File: config.mk
export PLATFORM = asap7
export DESIGN_NAME = life_cell_engine_flat
export DESIGN_NICKNAME = d
export VERILOG_FILES = /design/src/rtl/life_cell_engine_pkg.sv /design/src/rtl/life_cell_engine_if.sv /design/src/rtl/life_neighbour_count.sv /design/src/rtl/life_cell_engine.sv /design/src/flat_wrapper.sv
export SDC_FILE = /design/constraint.sdc
export NUM_CORES = 1
export LEC_CHECK = 0
export ABC_CLOCK_PERIOD_IN_PS = 465
export BUFFER_PORTS_ARGS = -buffer_cell BUFx2_ASAP7_75t_R
export CAP_MARGIN = 40
export CELL_PAD_IN_SITES_DETAIL_PLACEMENT = 2
export CELL_PAD_IN_SITES_GLOBAL_PLACEMENT = 2
export CORE_MARGIN = 1
export CORE_UTILIZATION = 39
export CORNER = BC
export DETAILED_ROUTE_END_ITERATION = 10
export GPL_ROUTABILITY_DRIVEN = 0
export PLACE_DENSITY = 0.84
export SYNTH_ARGS = -nofsm -noshare
export SYNTH_HDL_FRONTEND = slang
export SYNTH_SLANG_ARGS = --single-unit
export TNS_END_PERCENT = 5
File: constraint.sdc
# times in ps, capacitances in fF
create_clock -name clka -period 465 [get_ports clka]
set_input_delay 46.5 -clock clka [delete_from_list [all_inputs] [get_ports clka]]
set_output_delay 46.5 -clock clka [all_outputs]
set_load 0.5 [all_outputs]
File: src/rtl/life_cell_engine_pkg.sv
// Shared definitions for the Game-of-Life datapath and the controlling FSM:
// the board geometry, the B3/S23 rule constants, and the strobe priority
// encoding, plus small helpers for the rule and the popcount.
package life_cell_engine_pkg;

  localparam int CELLS = 16;
  localparam int GEN_W = 8;
  localparam int IDX_W = 4;
  localparam int CNT_W = 4;
  localparam int POP_W = 5;

  // Cell index layout: idx[3:2] = row, idx[1:0] = column.
  localparam int ROW_MSB = 3;
  localparam int ROW_LSB = 2;
  localparam int COL_MSB = 1;
  localparam int COL_LSB = 0;

  // B3/S23: a dead cell with exactly BIRTH live neighbours is born; a live
  // cell with BIRTH or SURVIVE live neighbours stays alive.
  localparam logic [CNT_W-1:0] BIRTH   = 4'd3;
  localparam logic [CNT_W-1:0] SURVIVE = 4'd2;

  // Highest-priority strobe of a cycle, as both sides of the FSM see it.
  typedef enum logic [2:0] {
    STB_IDLE   = 3'd0,
    STB_LOAD   = 3'd1,
    STB_COMMIT = 3'd2,
    STB_WRITE  = 3'd3,
    STB_READ   = 3'd4
  } strobe_e;

  // load_data > writeout > write_data > read_data
  function automatic strobe_e decode_strobe(input logic load, input logic commit,
                                            input logic write, input logic read);
    if (load)        return STB_LOAD;
    else if (commit) return STB_COMMIT;
    else if (write)  return STB_WRITE;
    else if (read)   return STB_READ;
    else             return STB_IDLE;
  endfunction

  function automatic logic next_cell(input logic alive, input logic [CNT_W-1:0] cnt);
    return (cnt == BIRTH) | (alive & (cnt == SURVIVE));
  endfunction

  function automatic logic [POP_W-1:0] popcount(input logic [CELLS-1:0] v);
    logic [POP_W-1:0] n;
    n = '0;
    for (int i = 0; i < CELLS; i++) n = n + {{(POP_W-1){1'b0}}, v[i]};
    return n;
  endfunction

endpackage

File: src/rtl/life_cell_engine_if.sv
// Control/status bus between the game-control FSM (master) and the
// life_cell_engine datapath (slave).
interface life_cell_engine_if;
  import life_cell_engine_pkg::*;

  // FSM -> engine
  logic             load_data;
  logic             read_data;
  logic             write_data;
  logic             writeout;
  logic [IDX_W-1:0] cell_idx;
  logic [CELLS-1:0] data_in;

  // engine -> FSM / display
  logic [CELLS-1:0] board_out;
  logic [POP_W-1:0] alive_count;
  logic [GEN_W-1:0] gen_count;
  logic             lose_sig;
  logic             proto_err;

  modport master (
    output load_data, read_data, write_data, writeout, cell_idx, data_in,
    input  board_out, alive_count, gen_count, lose_sig, proto_err
  );

  modport slave (
    input  load_data, read_data, write_data, writeout, cell_idx, data_in,
    output board_out, alive_count, gen_count, lose_sig, proto_err
  );

endinterface

File: src/rtl/life_neighbour_count.sv
// Counts the live neighbours of one cell on the 4x4 toroidal board.
// Row and column wrap with plain 2-bit arithmetic, so -1 is +3 mod 4.
module life_neighbour_count
  import life_cell_engine_pkg::*;
(
  input  logic [CELLS-1:0] board_i,
  input  logic [IDX_W-1:0] idx_i,
  output logic [CNT_W-1:0] count_o
);

  logic [1:0] row;
  logic [1:0] col;

  assign row = idx_i[ROW_MSB:ROW_LSB];
  assign col = idx_i[COL_MSB:COL_LSB];

  // Sum the 8 cells of the 3x3 window around (row, col), skipping the centre.
  always_comb begin
    logic [1:0] rr;
    logic [1:0] cc;
    // NOTE: every variable written here gets a value before any branch, so
    // no path can leave it holding its old value and infer a latch.
    rr      = '0;
    cc      = '0;
    count_o = '0;
    for (int dr = 0; dr < 3; dr++) begin
      for (int dc = 0; dc < 3; dc++) begin
        if (!(dr == 1 && dc == 1)) begin
          rr      = row + 2'(dr) + 2'd3;
          cc      = col + 2'(dc) + 2'd3;
          count_o = count_o + {{(CNT_W-1){1'b0}}, board_i[{rr, cc}]};
        end
      end
    end
  end

endmodule

File: src/rtl/life_cell_engine.sv
// Game-of-Life datapath driven by the game-control FSM. Holds the committed
// board and the next-generation board, evaluates B3/S23 one cell per
// read/write strobe pair, commits generations, and flags a dead or still
// board (lose_sig) and strobe misuse (proto_err).
module life_cell_engine
  import life_cell_engine_pkg::*;
(
  input  logic                clka,
  input  logic                rst,
  life_cell_engine_if.slave   bus
);

  logic [CELLS-1:0] board_q,      board_d;
  logic [CELLS-1:0] next_board_q, next_board_d;
  logic [CNT_W-1:0] nbr_cnt_q,    nbr_cnt_d;
  logic [IDX_W-1:0] nbr_idx_q,    nbr_idx_d;
  logic             nbr_valid_q,  nbr_valid_d;
  logic [GEN_W-1:0] gen_q,        gen_d;
  logic [POP_W-1:0] alive_q,      alive_d;
  logic             lose_q,       lose_d;
  logic             perr_q,       perr_d;

  strobe_e          strobe;
  logic [CNT_W-1:0] nbr_live;
  logic             write_ok;

  // Neighbours always come from the committed board, so cells written
  // earlier in a sweep do not disturb later reads.
  life_neighbour_count u_nbr (
    .board_i (board_q),
    .idx_i   (bus.cell_idx),
    .count_o (nbr_live)
  );

  assign write_ok = nbr_valid_q && (bus.cell_idx == nbr_idx_q);

  // Resolve strobe priority and compute every next-state value.
  always_comb begin
    strobe       = decode_strobe(bus.load_data, bus.writeout, bus.write_data, bus.read_data);
    board_d      = board_q;
    next_board_d = next_board_q;
    nbr_cnt_d    = nbr_cnt_q;
    nbr_idx_d    = nbr_idx_q;
    nbr_valid_d  = nbr_valid_q;
    gen_d        = gen_q;
    lose_d       = lose_q;
    perr_d       = perr_q;
    alive_d      = popcount(board_q);

    case (strobe)
      STB_LOAD: begin
        board_d      = bus.data_in;
        next_board_d = bus.data_in;
        gen_d        = '0;
        lose_d       = 1'b0;
        perr_d       = 1'b0;
        nbr_valid_d  = 1'b0;
      end
      STB_COMMIT: begin
        board_d = next_board_q;
        if (gen_q != '1) gen_d = gen_q + 1'b1;
        if (next_board_q == '0 || next_board_q == board_q) lose_d = 1'b1;
      end
      STB_WRITE: begin
        nbr_valid_d = 1'b0;
        if (write_ok) begin
          next_board_d[bus.cell_idx] = next_cell(board_q[bus.cell_idx], nbr_cnt_q);
        end else begin
          perr_d = 1'b1;
        end
        // A read in the same cycle is dropped and counts as misuse.
        if (bus.read_data) perr_d = 1'b1;
      end
      STB_READ: begin
        nbr_cnt_d   = nbr_live;
        nbr_idx_d   = bus.cell_idx;
        nbr_valid_d = 1'b1;
      end
      default: ;
    endcase
  end

  // State registers; reset aborts any sweep with no partial commit.
  always_ff @(posedge clka or posedge rst) begin
    // NOTE: both boards are ordinary flops, so they are reset along with
    // everything else; a reset in mid-sweep leaves nothing stale behind.
    if (rst) begin
      board_q      <= '0;
      next_board_q <= '0;
      nbr_cnt_q    <= '0;
      nbr_idx_q    <= '0;
      nbr_valid_q  <= 1'b0;
      gen_q        <= '0;
      alive_q      <= '0;
      lose_q       <= 1'b0;
      perr_q       <= 1'b0;
    end else begin
      // NOTE: non-blocking assignments so every register samples the
      // pre-edge values regardless of statement order.
      board_q      <= board_d;
      next_board_q <= next_board_d;
      nbr_cnt_q    <= nbr_cnt_d;
      nbr_idx_q    <= nbr_idx_d;
      nbr_valid_q  <= nbr_valid_d;
      gen_q        <= gen_d;
      alive_q      <= alive_d;
      lose_q       <= lose_d;
      perr_q       <= perr_d;
    end
  end

  assign bus.board_out   = board_q;
  assign bus.alive_count = alive_q;
  assign bus.gen_count   = gen_q;
  assign bus.lose_sig    = lose_q;
  assign bus.proto_err   = perr_q;

endmodule
File: src/flat_wrapper.sv
// flat-port wrapper written by rule: the top's interface ports become plain ports
module life_cell_engine_flat import life_cell_engine_pkg::*;
  (clka, rst, bus_load_data, bus_read_data, bus_write_data, bus_writeout, bus_cell_idx, bus_data_in, bus_board_out, bus_alive_count, bus_gen_count, bus_lose_sig, bus_proto_err);
  life_cell_engine_if bus_i ();
  input  logic clka;
  input  logic rst;
  input wire logic [$bits(bus_i.load_data)-1:0] bus_load_data;
  input wire logic [$bits(bus_i.read_data)-1:0] bus_read_data;
  input wire logic [$bits(bus_i.write_data)-1:0] bus_write_data;
  input wire logic [$bits(bus_i.writeout)-1:0] bus_writeout;
  input wire logic [$bits(bus_i.cell_idx)-1:0] bus_cell_idx;
  input wire logic [$bits(bus_i.data_in)-1:0] bus_data_in;
  output wire logic [$bits(bus_i.board_out)-1:0] bus_board_out;
  output wire logic [$bits(bus_i.alive_count)-1:0] bus_alive_count;
  output wire logic [$bits(bus_i.gen_count)-1:0] bus_gen_count;
  output wire logic [$bits(bus_i.lose_sig)-1:0] bus_lose_sig;
  output wire logic [$bits(bus_i.proto_err)-1:0] bus_proto_err;
  assign bus_i.load_data = bus_load_data;
  assign bus_i.read_data = bus_read_data;
  assign bus_i.write_data = bus_write_data;
  assign bus_i.writeout = bus_writeout;
  assign bus_i.cell_idx = bus_cell_idx;
  assign bus_i.data_in = bus_data_in;
  assign bus_board_out = bus_i.board_out;
  assign bus_alive_count = bus_i.alive_count;
  assign bus_gen_count = bus_i.gen_count;
  assign bus_lose_sig = bus_i.lose_sig;
  assign bus_proto_err = bus_i.proto_err;
  life_cell_engine u_core (.clka(clka), .rst(rst), .bus(bus_i));
endmodule
* Word level (Yosys, flattened, before mapping) *
Index checks and enable logic that the tools add are counted.

storage, ports and cells
  bits in registers = 56
  output and inout bits = 31
  logic and storage cells = 115

cells by class
  add/subtract/negate cells = 33
  magnitude comparators = 10
  equality and inequality tests = 13
  multiplexer cells = 36
  bitwise operators = 2
  reductions and logical operators = 12

operators by type and width
  kind                                                                          number
  5-bit by 1-bit adder with 5-bit output                                        14
  16-bit case mux with 2 select lines                                           2
  4-bit by 5-bit less-than comparator with 1-bit output, second input constant  9
  1-bit binary-select mux with 4-bit select                                     9
  2-bit adder, second input constant                                            8
  4-bit by 1-bit adder with 4-bit output                                        4
  16-bit bitwise mux                                                            1
  16-bit equality test                                                          1
  16-bit logical NOT                                                            1
  16-bit two-way mux                                                            1
  8-bit case mux with 2 select lines                                            1
  1-bit two-way mux                                                             13
  3-bit two-way mux                                                             4
  8-bit by 1-bit adder with 8-bit output, second input constant                 1
  4-bit by 2-bit equality test with 1-bit output, second input constant         2
  8-bit two-way mux                                                             1
  8-bit inequality test, second input constant                                  1
  2-bit AND reduction                                                           4
  3-bit by 2-bit equality test with 1-bit output, second input constant         2
  2-bit by 1-bit inequality test with 1-bit output, second input constant       3
  1-bit case mux with 2 select lines                                            3
  2-bit nonzero test                                                            3
  1-bit by 1-bit adder with 2-bit output                                        2
  2-bit by 1-bit adder with 2-bit output, second input constant                 2
  other kinds (13)                                                              14

* Longest topological paths before layout *
Gate-level depths: netlist of run 1.

  word-level depth = 15
  mapped depth = 16

* Cells and area by module *
Synthesis of run 1 repeated with hierarchy kept, for this count alone.

unflattened totals
  cells, all modules = 547
  area total of the unflattened synthesis = 69.284 sq um

by module, submodules not included
  module                instances  cells an instance  area each (sq um)  seq. area each (sq um)
  life_cell_engine      1          409                55.929             21.228
  life_neighbour_count  1          138                13.355             0.000

* Worst setup path before layout of run 1 *
Ideal clock, no wire load.

  path kind = input port to flip-flop
  start = input bus_cell_idx[0]
  end = register u_core.nbr_cnt_q[3]
  setup time = 14.7 ps
  arrival time = 436.6 ps
  setup slack = 13.8 ps
  stages on the path = 15
  cells stage by stage = BUFx2 -> BUFx2 -> OA211x2 -> AO21x1 -> OA21x2 -> AND3x1 -> AOI21x1 -> FAx1 -> FAx1 -> FAx1 -> FAx1 -> NOR2x1 -> AND3x1 -> AO21x1 -> OA21x2

on the way
  word-level cells in the longest chain between the ends = 11
  elaborated cells between the ends (all ways) = 28

ends and longest elaborated chain
  item                                                 line                        source
  from (decl)                                          flat_wrapper.sv:11          input wire logic [$bits(bus_i.cell_idx)-1:0] bus_cell_idx;
  2-bit by 1-bit adder with 2-bit output               life_neighbour_count.sv:30  cc = col + 2'(dc) + 2'd3;
  2-bit adder                                          life_neighbour_count.sv:30
  1-bit binary-select mux with 4-bit select            life_neighbour_count.sv:31  count_o = count_o + {{(CNT_W-1){1'b0}}, board_i[{rr, cc}]};
  1-bit two-way mux (implied by the code)              life_neighbour_count.sv:31
  1-bit by 1-bit adder with 2-bit output               life_neighbour_count.sv:31
  2-bit by 1-bit adder with 3-bit output               life_neighbour_count.sv:31
  3-bit by 1-bit adder with 4-bit output               life_neighbour_count.sv:31
  4-bit by 1-bit adder with 4-bit output (3 in a row)  life_neighbour_count.sv:31
  4-bit by 1-bit adder with 4-bit output (*)           life_neighbour_count.sv:31
  to (signal assigned)                                 life_cell_engine.sv:102     nbr_cnt_q <= nbr_cnt_d;
  to (decl)                                            life_cell_engine.sv:15      logic [CNT_W-1:0] nbr_cnt_q, nbr_cnt_d;

Every way passes the cells marked *; elsewhere a longest branch is shown, timed or not. The select of a mux whose other input is x is not followed.
A chain may end at the register's enable or synchronous reset.

* Final worst setup path of run 1 *
  start = register u_core.board_q[8] (netlist: u_core.bus.board_out[8])
  end = register u_core.nbr_cnt_q[3]

on the way
  word-level cells in the longest chain between the ends = 9
  elaborated cells between the ends (all ways) = 23

ends and longest elaborated chain
  item                                                 line                        source
  from (decl)                                          life_cell_engine.sv:13      logic [CELLS-1:0] board_q, board_d;
  from (signal assigned)                               life_cell_engine.sv:100     board_q <= board_d;
  1-bit binary-select mux with 4-bit select            life_neighbour_count.sv:31
  1-bit two-way mux (implied by the code)              life_neighbour_count.sv:31
  1-bit by 1-bit adder with 2-bit output               life_neighbour_count.sv:31
  2-bit by 1-bit adder with 3-bit output               life_neighbour_count.sv:31
  3-bit by 1-bit adder with 4-bit output               life_neighbour_count.sv:31
  4-bit by 1-bit adder with 4-bit output (3 in a row)  life_neighbour_count.sv:31
  4-bit by 1-bit adder with 4-bit output (*)           life_neighbour_count.sv:31

Marks and branches as above.

==> impl_metrics.yaml, run 1 <==
detailed_routing:
  ant_nets: 0
  wl_m3_um: 1040
  drt_iter0_markers: 146
  wl_per_cell_um: 2.62
  vias_per_cell: 7.12
  dr.pass1.iters: 4
  drt-m2-wl_um: 696
  vias: 5195
  wl_m4_um: 143
  remaining_drc_errors: 0
  drt-total-wl_um: 1910
worst_setup_path:
  r2r_slack_ps: 12
  worstSetupStartpointType: "register"
  slowest_stage: "FAx1"
  required_ps: 500
  crit_path_frequent_cell: "FAx1"
  crit_family: "adder cells"
  crit_fanout: 4
  max_stage_delay_ps: 59
  cp.buffers_inverters: 1
  critPathKind: "reg2reg"
  path_cells: "INVx1 -> OA211x2 -> OR3x1 -> AND2x2 -> AND3x1 -> AOI21x1 -> FAx1 -> FAx1 -> FAx1 -> FAx1 -> NOR2x1 -> AND3x1 -> AO21x1 -> OA21x2"
  arrival_ps: 488
  critPathCaptureType: "register"
floorplan:
  die_area_um2: 221
  die_h_um: 14.9
  initial_core_util_pct: 39.7
  floorplan.io_pins: 57
  die_w_um: 14.9
  rows: 47
  core_area_um2: 163
timing:
  hold_viol_final: 0
  period_minus_slack_ps: 453
  worst_pin_slew_ps: 160
  rsz0062_at_grt: "no"
  slew_headroom_pct: 49.9
  skew_ps: 3.69
  finalMaxSlewViolations: 0
  holdWs_ps: 3.74
  fin_crit_sh_pct: 97.4
  finalSetupViolCount: 0
  tns_ps: 0
  clock.fmax_mhz: 2210
run:
  maxCapViolations: 0
cells_and_area:
  finalNonFillerCells: 730
  final_area_um2: 76.6
  area_delta_synth_final_pct: 18.3
  fill_cells: 1099
  drive_above_1_share_pct: 39.0
  nets: 675
  most-common-layout-cells: "67 x INVx1, 65 x NAND2x1, 56 x BUFx2, 56 x DFFASRHQNx1, 56 x TIEHIx1"
  diodes: 0
  final_common_cell: "INVx1"
synth:
  syn_area_um2: 64.7
  synth_seq_cells: 56
  synth_warnings: 1
  synth.avg_cell_area_um2: 0.128
  yosysSeqAreaShare_pct: 32.8
  synth.distinct_cells: 33
  syn_inst: 505
  synthFlopType: "DFFASRHQNx1"
  async_flop_share_pct: 100
clocking:
  worstSkewPairLatency_ps: 48
  htree_levels: 2
  cts_tree: "built"
  cts_inserted_buffers: 5
  path_clk_slew_ps: 26
  clock_tree.buffer_depth: 2
  cts-root-buf: "BUFx4"
  ctsResizeCount: 0
  clock-sinks: 56
power:
  ir_drop_mv: 2.38
  intPower_uw: 440
  p_per_area_nw_per_um2: 9600
  combPwrFrac_pct: 55.7
  p_leak_uw: 0.0412
  power.share.clock_pct: 15.3
  power.share.sequential_pct: 29.0
  switching_share_pct: 40.1
  power.switching_uw: 295
global_route:
  track_usage_pct: 10.3
  grt_max_degree: 55
  overflow: 0
  grt_pass1_vias: 5067
  grt_pass1_wl_um: 2860
placement:
  dp_cells: 705
  hpwl_um: 1470
  port_buffers: 56
  placed_area_um2: 73.9
outcome:
  status: "finished, final reports clean"
min_path:
  hp-class: "in2async"
Yosys cell counts, types with 4 or more instances:
cell	count	area [um^2]
INVx1	67	2.93
NAND2x1	65	5.69
DFFASRHQNx1	56	21.2
OA211x2	45	5.25
AO21x1	40	3.50
OA21x2	39	3.98
XNOR2x2	22	3.53
BUFx2	21	1.53
AND3x1	17	1.49
OR3x1	17	1.49
AND2x2	16	1.40
FAx1	14	2.86
OR2x2	13	1.14
NOR2x1	12	1.05
AOI21x1	9	1.05
AND4x1	8	0.816
OR4x1	6	0.612
AO32x1	4	0.467
BUFx6f	4	0.583
routing by layer:
| layer | share of wire, % | global-route usage, % | vias to the layer above |
|---|---|---|---|
| M1 | - | - | 1895 |
| M2 | 36 | 22.0 | 2993 |
| M3 | 54 | 23.4 | 276 |
| M4 | 7.5 | 2.47 | 31 |
| M5 | 1.8 | 1.80 | 0 |
| M6 | 0 | 0 | 0 |
| M7 | 0 | 0 | - |
sequential cells by signal (all words and copies together), names as in the netlist:
register and count:
u_core.bus.alive_count 5, u_core.next_board_q 16, u_core.nbr_idx_q 4, u_core.bus.lose_sig 1, u_core.bus.gen_count 8, u_core.nbr_valid_q 1, u_core.nbr_cnt_q 4, u_core.bus.proto_err 1
u_core.bus.board_out 16
path summary, 6_finish.rpt:
kind                                         startpoint                         to  depth (start not counted)
worst max register to register  u_core.bus.board_out[8]        u_core.nbr_cnt_q[3]                         14
worst min register to register      u_core.nbr_cnt_q[2]        u_core.nbr_cnt_q[2]                          1
max in group asynchronous                           rst  u_core.bus.alive_count[3]                          4
min in group clka                        bus_data_in[2]    u_core.bus.board_out[2]                          2
worst min-delay path                                rst    u_core.bus.gen_count[1]                          3
worst max-delay path            u_core.bus.board_out[8]        u_core.nbr_cnt_q[3]                         14
power groups by stage:
stage,Clock (uW),Combinational [uW],Sequential [uW]
6_report,112,410,213
5_1_grt,118,428,215
4_1_cts,112,400,216
3_5_place_dp,0,398,220
3_3_place_gp,0,387,219
2_1_floorplan,0,334,216
kinds of logic after synthesis:
group           Yosys count  share of synthesized area [%]
flops                    56                           32.8
xor+xnor                 27                           6.74
other cells               1                         0.0676
fa+ha+maj                16                           4.82
simple gates            160                           22.3
compound gates          152                           25.3
buf+inv                  93                           7.88
per-stage QoR:
stage	power, uW	worst slack [ps]	util [%]
floorplan	550	13.8	-
global placement	606	-2.35	45.1
detailed placement	619	-12.9	45.3
CTS	728	6.60	46.0
global route	760	0.612	47.0
finish	735	12.0	47.0
what timing repair did:
| item | 4_1_cts | 5_1_grt |
|---|---|---|
| setup endpoints to repair | 0 | 1 |
| hold buffers | 0 | 0 |
| setup buffers | 0 | 17 |
cell type report:
type,count,area [um^2],area share [%]
tie,56,2.45,3.20
clock inverter,2,0.423,0.552
tap,94,2.74,3.58
sequential,56,21.2,27.7
clock buffer,6,0.744,0.971
multi-input combinational,355,38.3,50.1
timing repair buffer,93,7.67,10.0
inverter,68,2.99,3.90
tightest hold or removal path: stages:
cell and delay [ps]:
BUFx2 10, INVx1 5, BUFx3 14
No activity file was read; power rests on OpenSTA's default activity.
==> run 2, diff against run 1 <==
--- a/config.mk
+++ b/config.mk
@@ -13,7 +13,8 @@
 export CORE_MARGIN = 1
-export CORE_UTILIZATION = 39
+export CORE_UTILIZATION = 40
 export CORNER = BC
+export CTS_BUF_LIST = BUFx8_ASAP7_75t_R
 export DETAILED_ROUTE_END_ITERATION = 10
 export GPL_ROUTABILITY_DRIVEN = 0
-export PLACE_DENSITY = 0.84
+export PLACE_DENSITY = 0.86
 export SYNTH_ARGS = -nofsm -noshare
==> constraint.sdc (replaced) <==
# times in ps, capacitances in fF
create_clock -name clka -period 465 [get_ports clka]
set_input_delay 69.75 -clock clka [delete_from_list [all_inputs] [get_ports clka]]
set_output_delay 69.75 -clock clka [all_outputs]
set_load 0.5 [all_outputs]
==> impl_metrics.yaml, run 2 (synthesis results as in run 1) <==
cells_and_area:
  nets: 654
  most-common-layout-cells: "68 x INVx1, 65 x NAND2x1, 56 x BUFx2, 56 x DFFASRHQNx1, 56 x TIEHIx1"
  final_area_um2: 74.8
  fill_cells: 1037
  area_delta_synth_final_pct: 15.5
  drive_above_1_share_pct: 36.7
  final_common_cell: "INVx1"
  diodes: 0
floorplan:
  initial_core_util_pct: 41.1
  die_h_um: 14.7
  rows: 46
  die_area_um2: 217
  core_area_um2: 158
  floorplan.io_pins: 57
  die_w_um: 14.7
placement:
  placed_area_um2: 73.6
  port_buffers: 56
  pre_cts_slack_ps: -22.1
  hpwl_um: 1440
timing:
  hold_viol_final: 0
  fin_crit_sh_pct: 96.8
  rsz0062_at_grt: "no"
  worst_pin_slew_ps: 147
  slew_headroom_pct: 54.0
  skew_ps: 4.44
  finalMaxSlewViolations: 0
  finalSetupViolCount: 0
  clock.fmax_mhz: 2220
  timing.final.ws_setup_ps: 14.7
  period_minus_slack_ps: 450
  holdWs_ps: 35.9
  tns_ps: 0
worst_setup_path:
  crit_fanout: 5
  required_ps: 492
  arrival_ps: 477
  worstSetupStartpointType: "register"
  crit_path_frequent_cell: "FAx1"
  critPathKind: "reg2reg"
  critPathCaptureType: "register"
  slowest_stage: "DFFASRHQNx1"
  path_cells: "INVx1 -> OA21x2 -> AO21x1 -> OA21x2 -> AND3x1 -> AOI21x1 -> FAx1 -> FAx1 -> BUFx3 -> FAx1 -> FAx1 -> BUFx3 -> NOR2x1 -> AND3x1 -> AO21x1 -> OA21x2"
  max_stage_delay_ps: 61
detailed_routing:
  remaining_drc_errors: 0
  drt_iter0_markers: 120
  vias_per_cell: 7.41
  vias: 5239
  dr.pass1.iters: 4
  ant_nets: 0
  wl_per_cell_um: 2.64
  drt-total-wl_um: 1870
  wl_m4_um: 170
  drt-m2-wl_um: 658
  wl_m3_um: 1000
global_route:
  grt_use_m2_pct: 23.3
  grt_max_degree: 55
  grtUsagem3_pct: 24.3
  grt_pass1_wl_um: 2860
  track_usage_pct: 10.8
  top_usage_layer: "M3"
  grt_pass1_vias: 5029
  overflow: 0
  grt_use_m4_pct: 2.74
clocking:
  cts-root-buf: "BUFx8"
  holdBufCountCts: 0
  clock_tree.buffer_depth: 2
  cts_inserted_buffers: 5
  path_clk_slew_ps: 18
  clock-sinks: 56
  worstSkewPairLatency_ps: 41
  htree_levels: 2
  cts_tree: "built"
run:
  maxCapViolations: 0
power:
  ir_drop_mv: 2.54
  p_per_area_nw_per_um2: 9900
  p_leak_uw: 0.0401
min_path:
  hp-class: "in2async"
outcome:
  status: "finished, final reports clean"
run 2: cell count changes in the layout (fill, tap and decap cells not counted), sizes merged:
cell / change
CKINVDC: -1
BUF: -22
INV: +2
run 2: path summary, 6_finish.rpt:
check | startpoint | to | slack (ps) | depth (start not counted)
max | u_core.bus.board_out[15] | u_core.nbr_cnt_q[3] | 15 | 16
min | rst | u_core.bus.gen_count[4] | 36 | 3
max reg2reg | u_core.bus.board_out[15] | u_core.nbr_cnt_q[3] | 15 | 16
min reg2reg | u_core.nbr_cnt_q[2] | u_core.nbr_cnt_q[2] | 40 | 1
max in group asynchronous | rst | u_core.nbr_cnt_q[1] | 382 | 4
min in group clka | u_core.nbr_cnt_q[2] | u_core.nbr_cnt_q[2] | 40 | 1
run 2: cell type report:
type                    instances  area (um^2)  area share, %
multi-input cells             355         38.3           51.3
flip-flops and latches         56         21.2           28.4
repair buffers                 72         5.95           7.96
inverters                      68         2.99           4.00
well taps                      92         2.68           3.59
tie cells                      56         2.45           3.28
clock buffers                   5        0.875           1.17
clock inverters                 3        0.233          0.312
run 2: per-layer routing:
metal  share of wire, %  vias up
M7                    0        -
M6                    0        0
M5                  2.0        0
M4                  9.1       30
M3                   54      309
M2                   35     3047
M1                    -     1853
run 2: critical path: cells and delay by family, from the launching register on:
kind | cells | cell delay [ps]
DFF | 1 | 61
buffers and inverters | 3 | 68
AOI/OAI and AO/OA | 6 | 102
adders and majority gates | 4 | 151
and+or+nand+nor | 3 | 52
run 2: stage by stage:
stage	total power, uW	std cells	utilization (%)
finish	740	707	47.4
detailed placement	619	698	46.7
global route	765	707	47.4
global placement	606	697	46.5
CTS	736	706	47.4
floorplan	550	560	-
run 2: report_power, final:
| group | internal, uW | leakage (uW) | total (uW) | switching, uW |
|---|---|---|---|---|
| logic | 207 | 0.0327 | 404 | 197 |
| registers | 187 | 0.00650 | 217 | 30.4 |
| clock network | 52.7 | 0.000924 | 118 | 65.5 |
| total | 447 | 0.0401 | 740 | 293 |
run 2: timing repair:
action / 4_1_cts / 5_1_grt
endpoints found under the hold margin: 0 / 0
setup buffers: 0 / 1
resized for setup: 0 / 0
setup endpoints to repair: 0 / 1
==> run 3, diff against run 2 <==
Settings changed: PLACE_DENSITY 0.86 to 0.82, REMOVE_ABC_BUFFERS set to 1.
==> impl_metrics.yaml, run 3 (synthesis results as in run 1) <==
floorplan:
  rows: 46
  die_area_um2: 217
  floorplan.io_pins: 57
  die_h_um: 14.7
  die_w_um: 14.7
  initial_core_util_pct: 41.1
  core_area_um2: 158
global_route:
  grt_pass1_vias: 5135
  grt_use_m4_pct: 2.35
  overflow: 0
  top_usage_layer: "M3"
  track_usage_pct: 10.5
  grt_pass1_wl_um: 2780
  grtUsagem3_pct: 24.0
  grt_max_degree: 42
  grt_use_m2_pct: 22.3
worst_setup_path:
  startpoint: "u_core.bus.board_out[15]"
  reg2reg_depth: 16
  crit_path_frequent_cell: "FAx1"
  crit_fanout: 5
  r2r_slack_ps: 22
  worstSetupStartpointType: "register"
  critPathKind: "reg2reg"
  path_cells: "INVx1 -> OA21x2 -> AO21x1 -> OA21x2 -> AND3x1 -> AOI21x1 -> FAx1 -> FAx1 -> BUFx3 -> FAx1 -> FAx1 -> BUFx3 -> NOR2x1 -> AND3x1 -> AO21x1 -> OA21x2"
  r2r_end: "u_core.nbr_cnt_q[3]"
  r2r_start: "u_core.bus.board_out[15]"
  arrival_ps: 470
  critPathCaptureType: "register"
  crit_family: "adder cells"
  cp.buffers_inverters: 3
  slowest_stage: "DFFASRHQNx1"
  max_stage_delay_ps: 61
  required_ps: 492
power:
  ir_drop_mv: 2.09
  combPwrFrac_pct: 54.1
  power.share.sequential_pct: 29.8
  power.share.clock_pct: 16.1
  p_per_area_nw_per_um2: 9830
  totalPowerFinal_uw: 733
  switching_share_pct: 39.3
  intPower_uw: 445
  p_leak_uw: 0.0400
  power.switching_uw: 288
timing:
  skew_ps: 3.18
  timing.final.ws_setup_ps: 21.7
  period_minus_slack_ps: 443
  slew_headroom_pct: 47.8
  finalMaxSlewViolations: 0
  hold_viol_final: 0
  tns_ps: 0
  rsz0062_at_grt: "no"
  fin_crit_sh_pct: 95.3
  finalSetupViolCount: 0
  worst_pin_slew_ps: 167
  clock.fmax_mhz: 2260
detailed_routing:
  vias_per_cell: 7.29
  ant_nets: 0
  remaining_drc_errors: 0
  wl_per_cell_um: 2.60
  drt-total-wl_um: 1840
  drt_iter0_markers: 136
  dr.pass1.iters: 4
  vias: 5162
cells_and_area:
  final_common_cell: "INVx1"
  drive_above_1_share_pct: 37.0
  fin_util_pct: 47.4
  diodes: 0
  nets: 655
  most-common-layout-cells: "67 x INVx1, 65 x NAND2x1, 56 x BUFx2, 56 x DFFASRHQNx1, 56 x TIEHIx1"
  area_delta_synth_final_pct: 15.3
min_path:
  hold_path_startpoint: "u_core.nbr_cnt_q[1]"
  hold_path_depth: 1
  whs_endpoint: "u_core.nbr_cnt_q[1]"
  hp-class: "reg2reg"
clocking:
  htree_levels: 2
  cts_tree: "built"
  worstSkewPairLatency_ps: 40
  clock-sinks: 56
  clock_tree.buffer_depth: 2
  path_clk_slew_ps: 17
  cts_inserted_buffers: 5
  cts-root-buf: "BUFx8"
  holdBufCountCts: 0
run:
  maxCapViolations: 0
placement:
  hpwl_um: 1420
  port_buffers: 56
  pre_cts_slack_ps: -14.1
outcome:
  status: "finished, final reports clean"
[run 3: cell types whose count changed in the layout (fill, tap and decap cells not counted), sizes merged]
cell | before | now
BUF | 77 | 78
[run 3: power by group through the flow]
stage | registers (uW) | clock network, uW | logic (uW)
5_1_grt | 220 | 126 | 416
6_report | 218 | 118 | 397
3_3_place_gp | 221 | 0 | 383
4_1_cts | 219 | 120 | 394
2_1_floorplan | 216 | 0 | 321
3_5_place_dp | 223 | 0 | 393
[run 3: layout make-up]
class	instances	area, um^2
Fill cell	1077	83.0
Multi-Input combinational cell	355	38.3
Sequential cell	56	21.2
Timing Repair Buffer	73	5.86
Inverter	68	2.99
Tap cell	92	2.68
Tie cell	56	2.45
Clock buffer	5	0.875
Clock inverter	3	0.219
[run 3: routing by layer]
layer	share of wire (%)	routed length, um
M7	0	0
M6	0	0
M5	2.0	36
M4	7.3	135
M3	54	996
M2	37	672
[run 3: what timing repair did]
| item | 4_1_cts | 5_1_grt |
|---|---|---|
| gates resized for setup | 0 | 0 |
| setup endpoints to repair | 0 | 1 |
| setup buffers | 0 | 1 |
[run 3: worst reg2reg max path: stages (launching register included)]
cell and delay (ps):
DFFASRHQNx1 61, INVx1 30, OA21x2 23, AO21x1 16, OA21x2 18, AND3x1 20
AOI21x1 11, FAx1 54, FAx1 36, BUFx3 19, FAx1 22, FAx1 35
BUFx3 18, NOR2x1 7, AND3x1 24, AO21x1 18, OA21x2 17
[run 3: worst max-delay path by stage]
stage	to	cells after the start	slack [ps]
after floorplan	u_core.nbr_cnt_q[3]	14	22
after global routing	u_core.nbr_cnt_q[3]	16	5
final	u_core.nbr_cnt_q[3]	16	22
after detailed placement	u_core.nbr_cnt_q[3]	17	-14
after global placement	u_core.nbr_cnt_q[3]	17	-3
after CTS	u_core.nbr_cnt_q[3]	15	14
[run 3: stage by stage]
step	hold slack (ps)	instances	instance area (um^2)
after floorplan	37.0	535	65.0
after global placement	38.8	699	73.5
after detailed placement	40.0	699	73.5
after CTS	40.2	707	74.6
after global routing	39.5	708	74.6
final	39.9	708	74.6
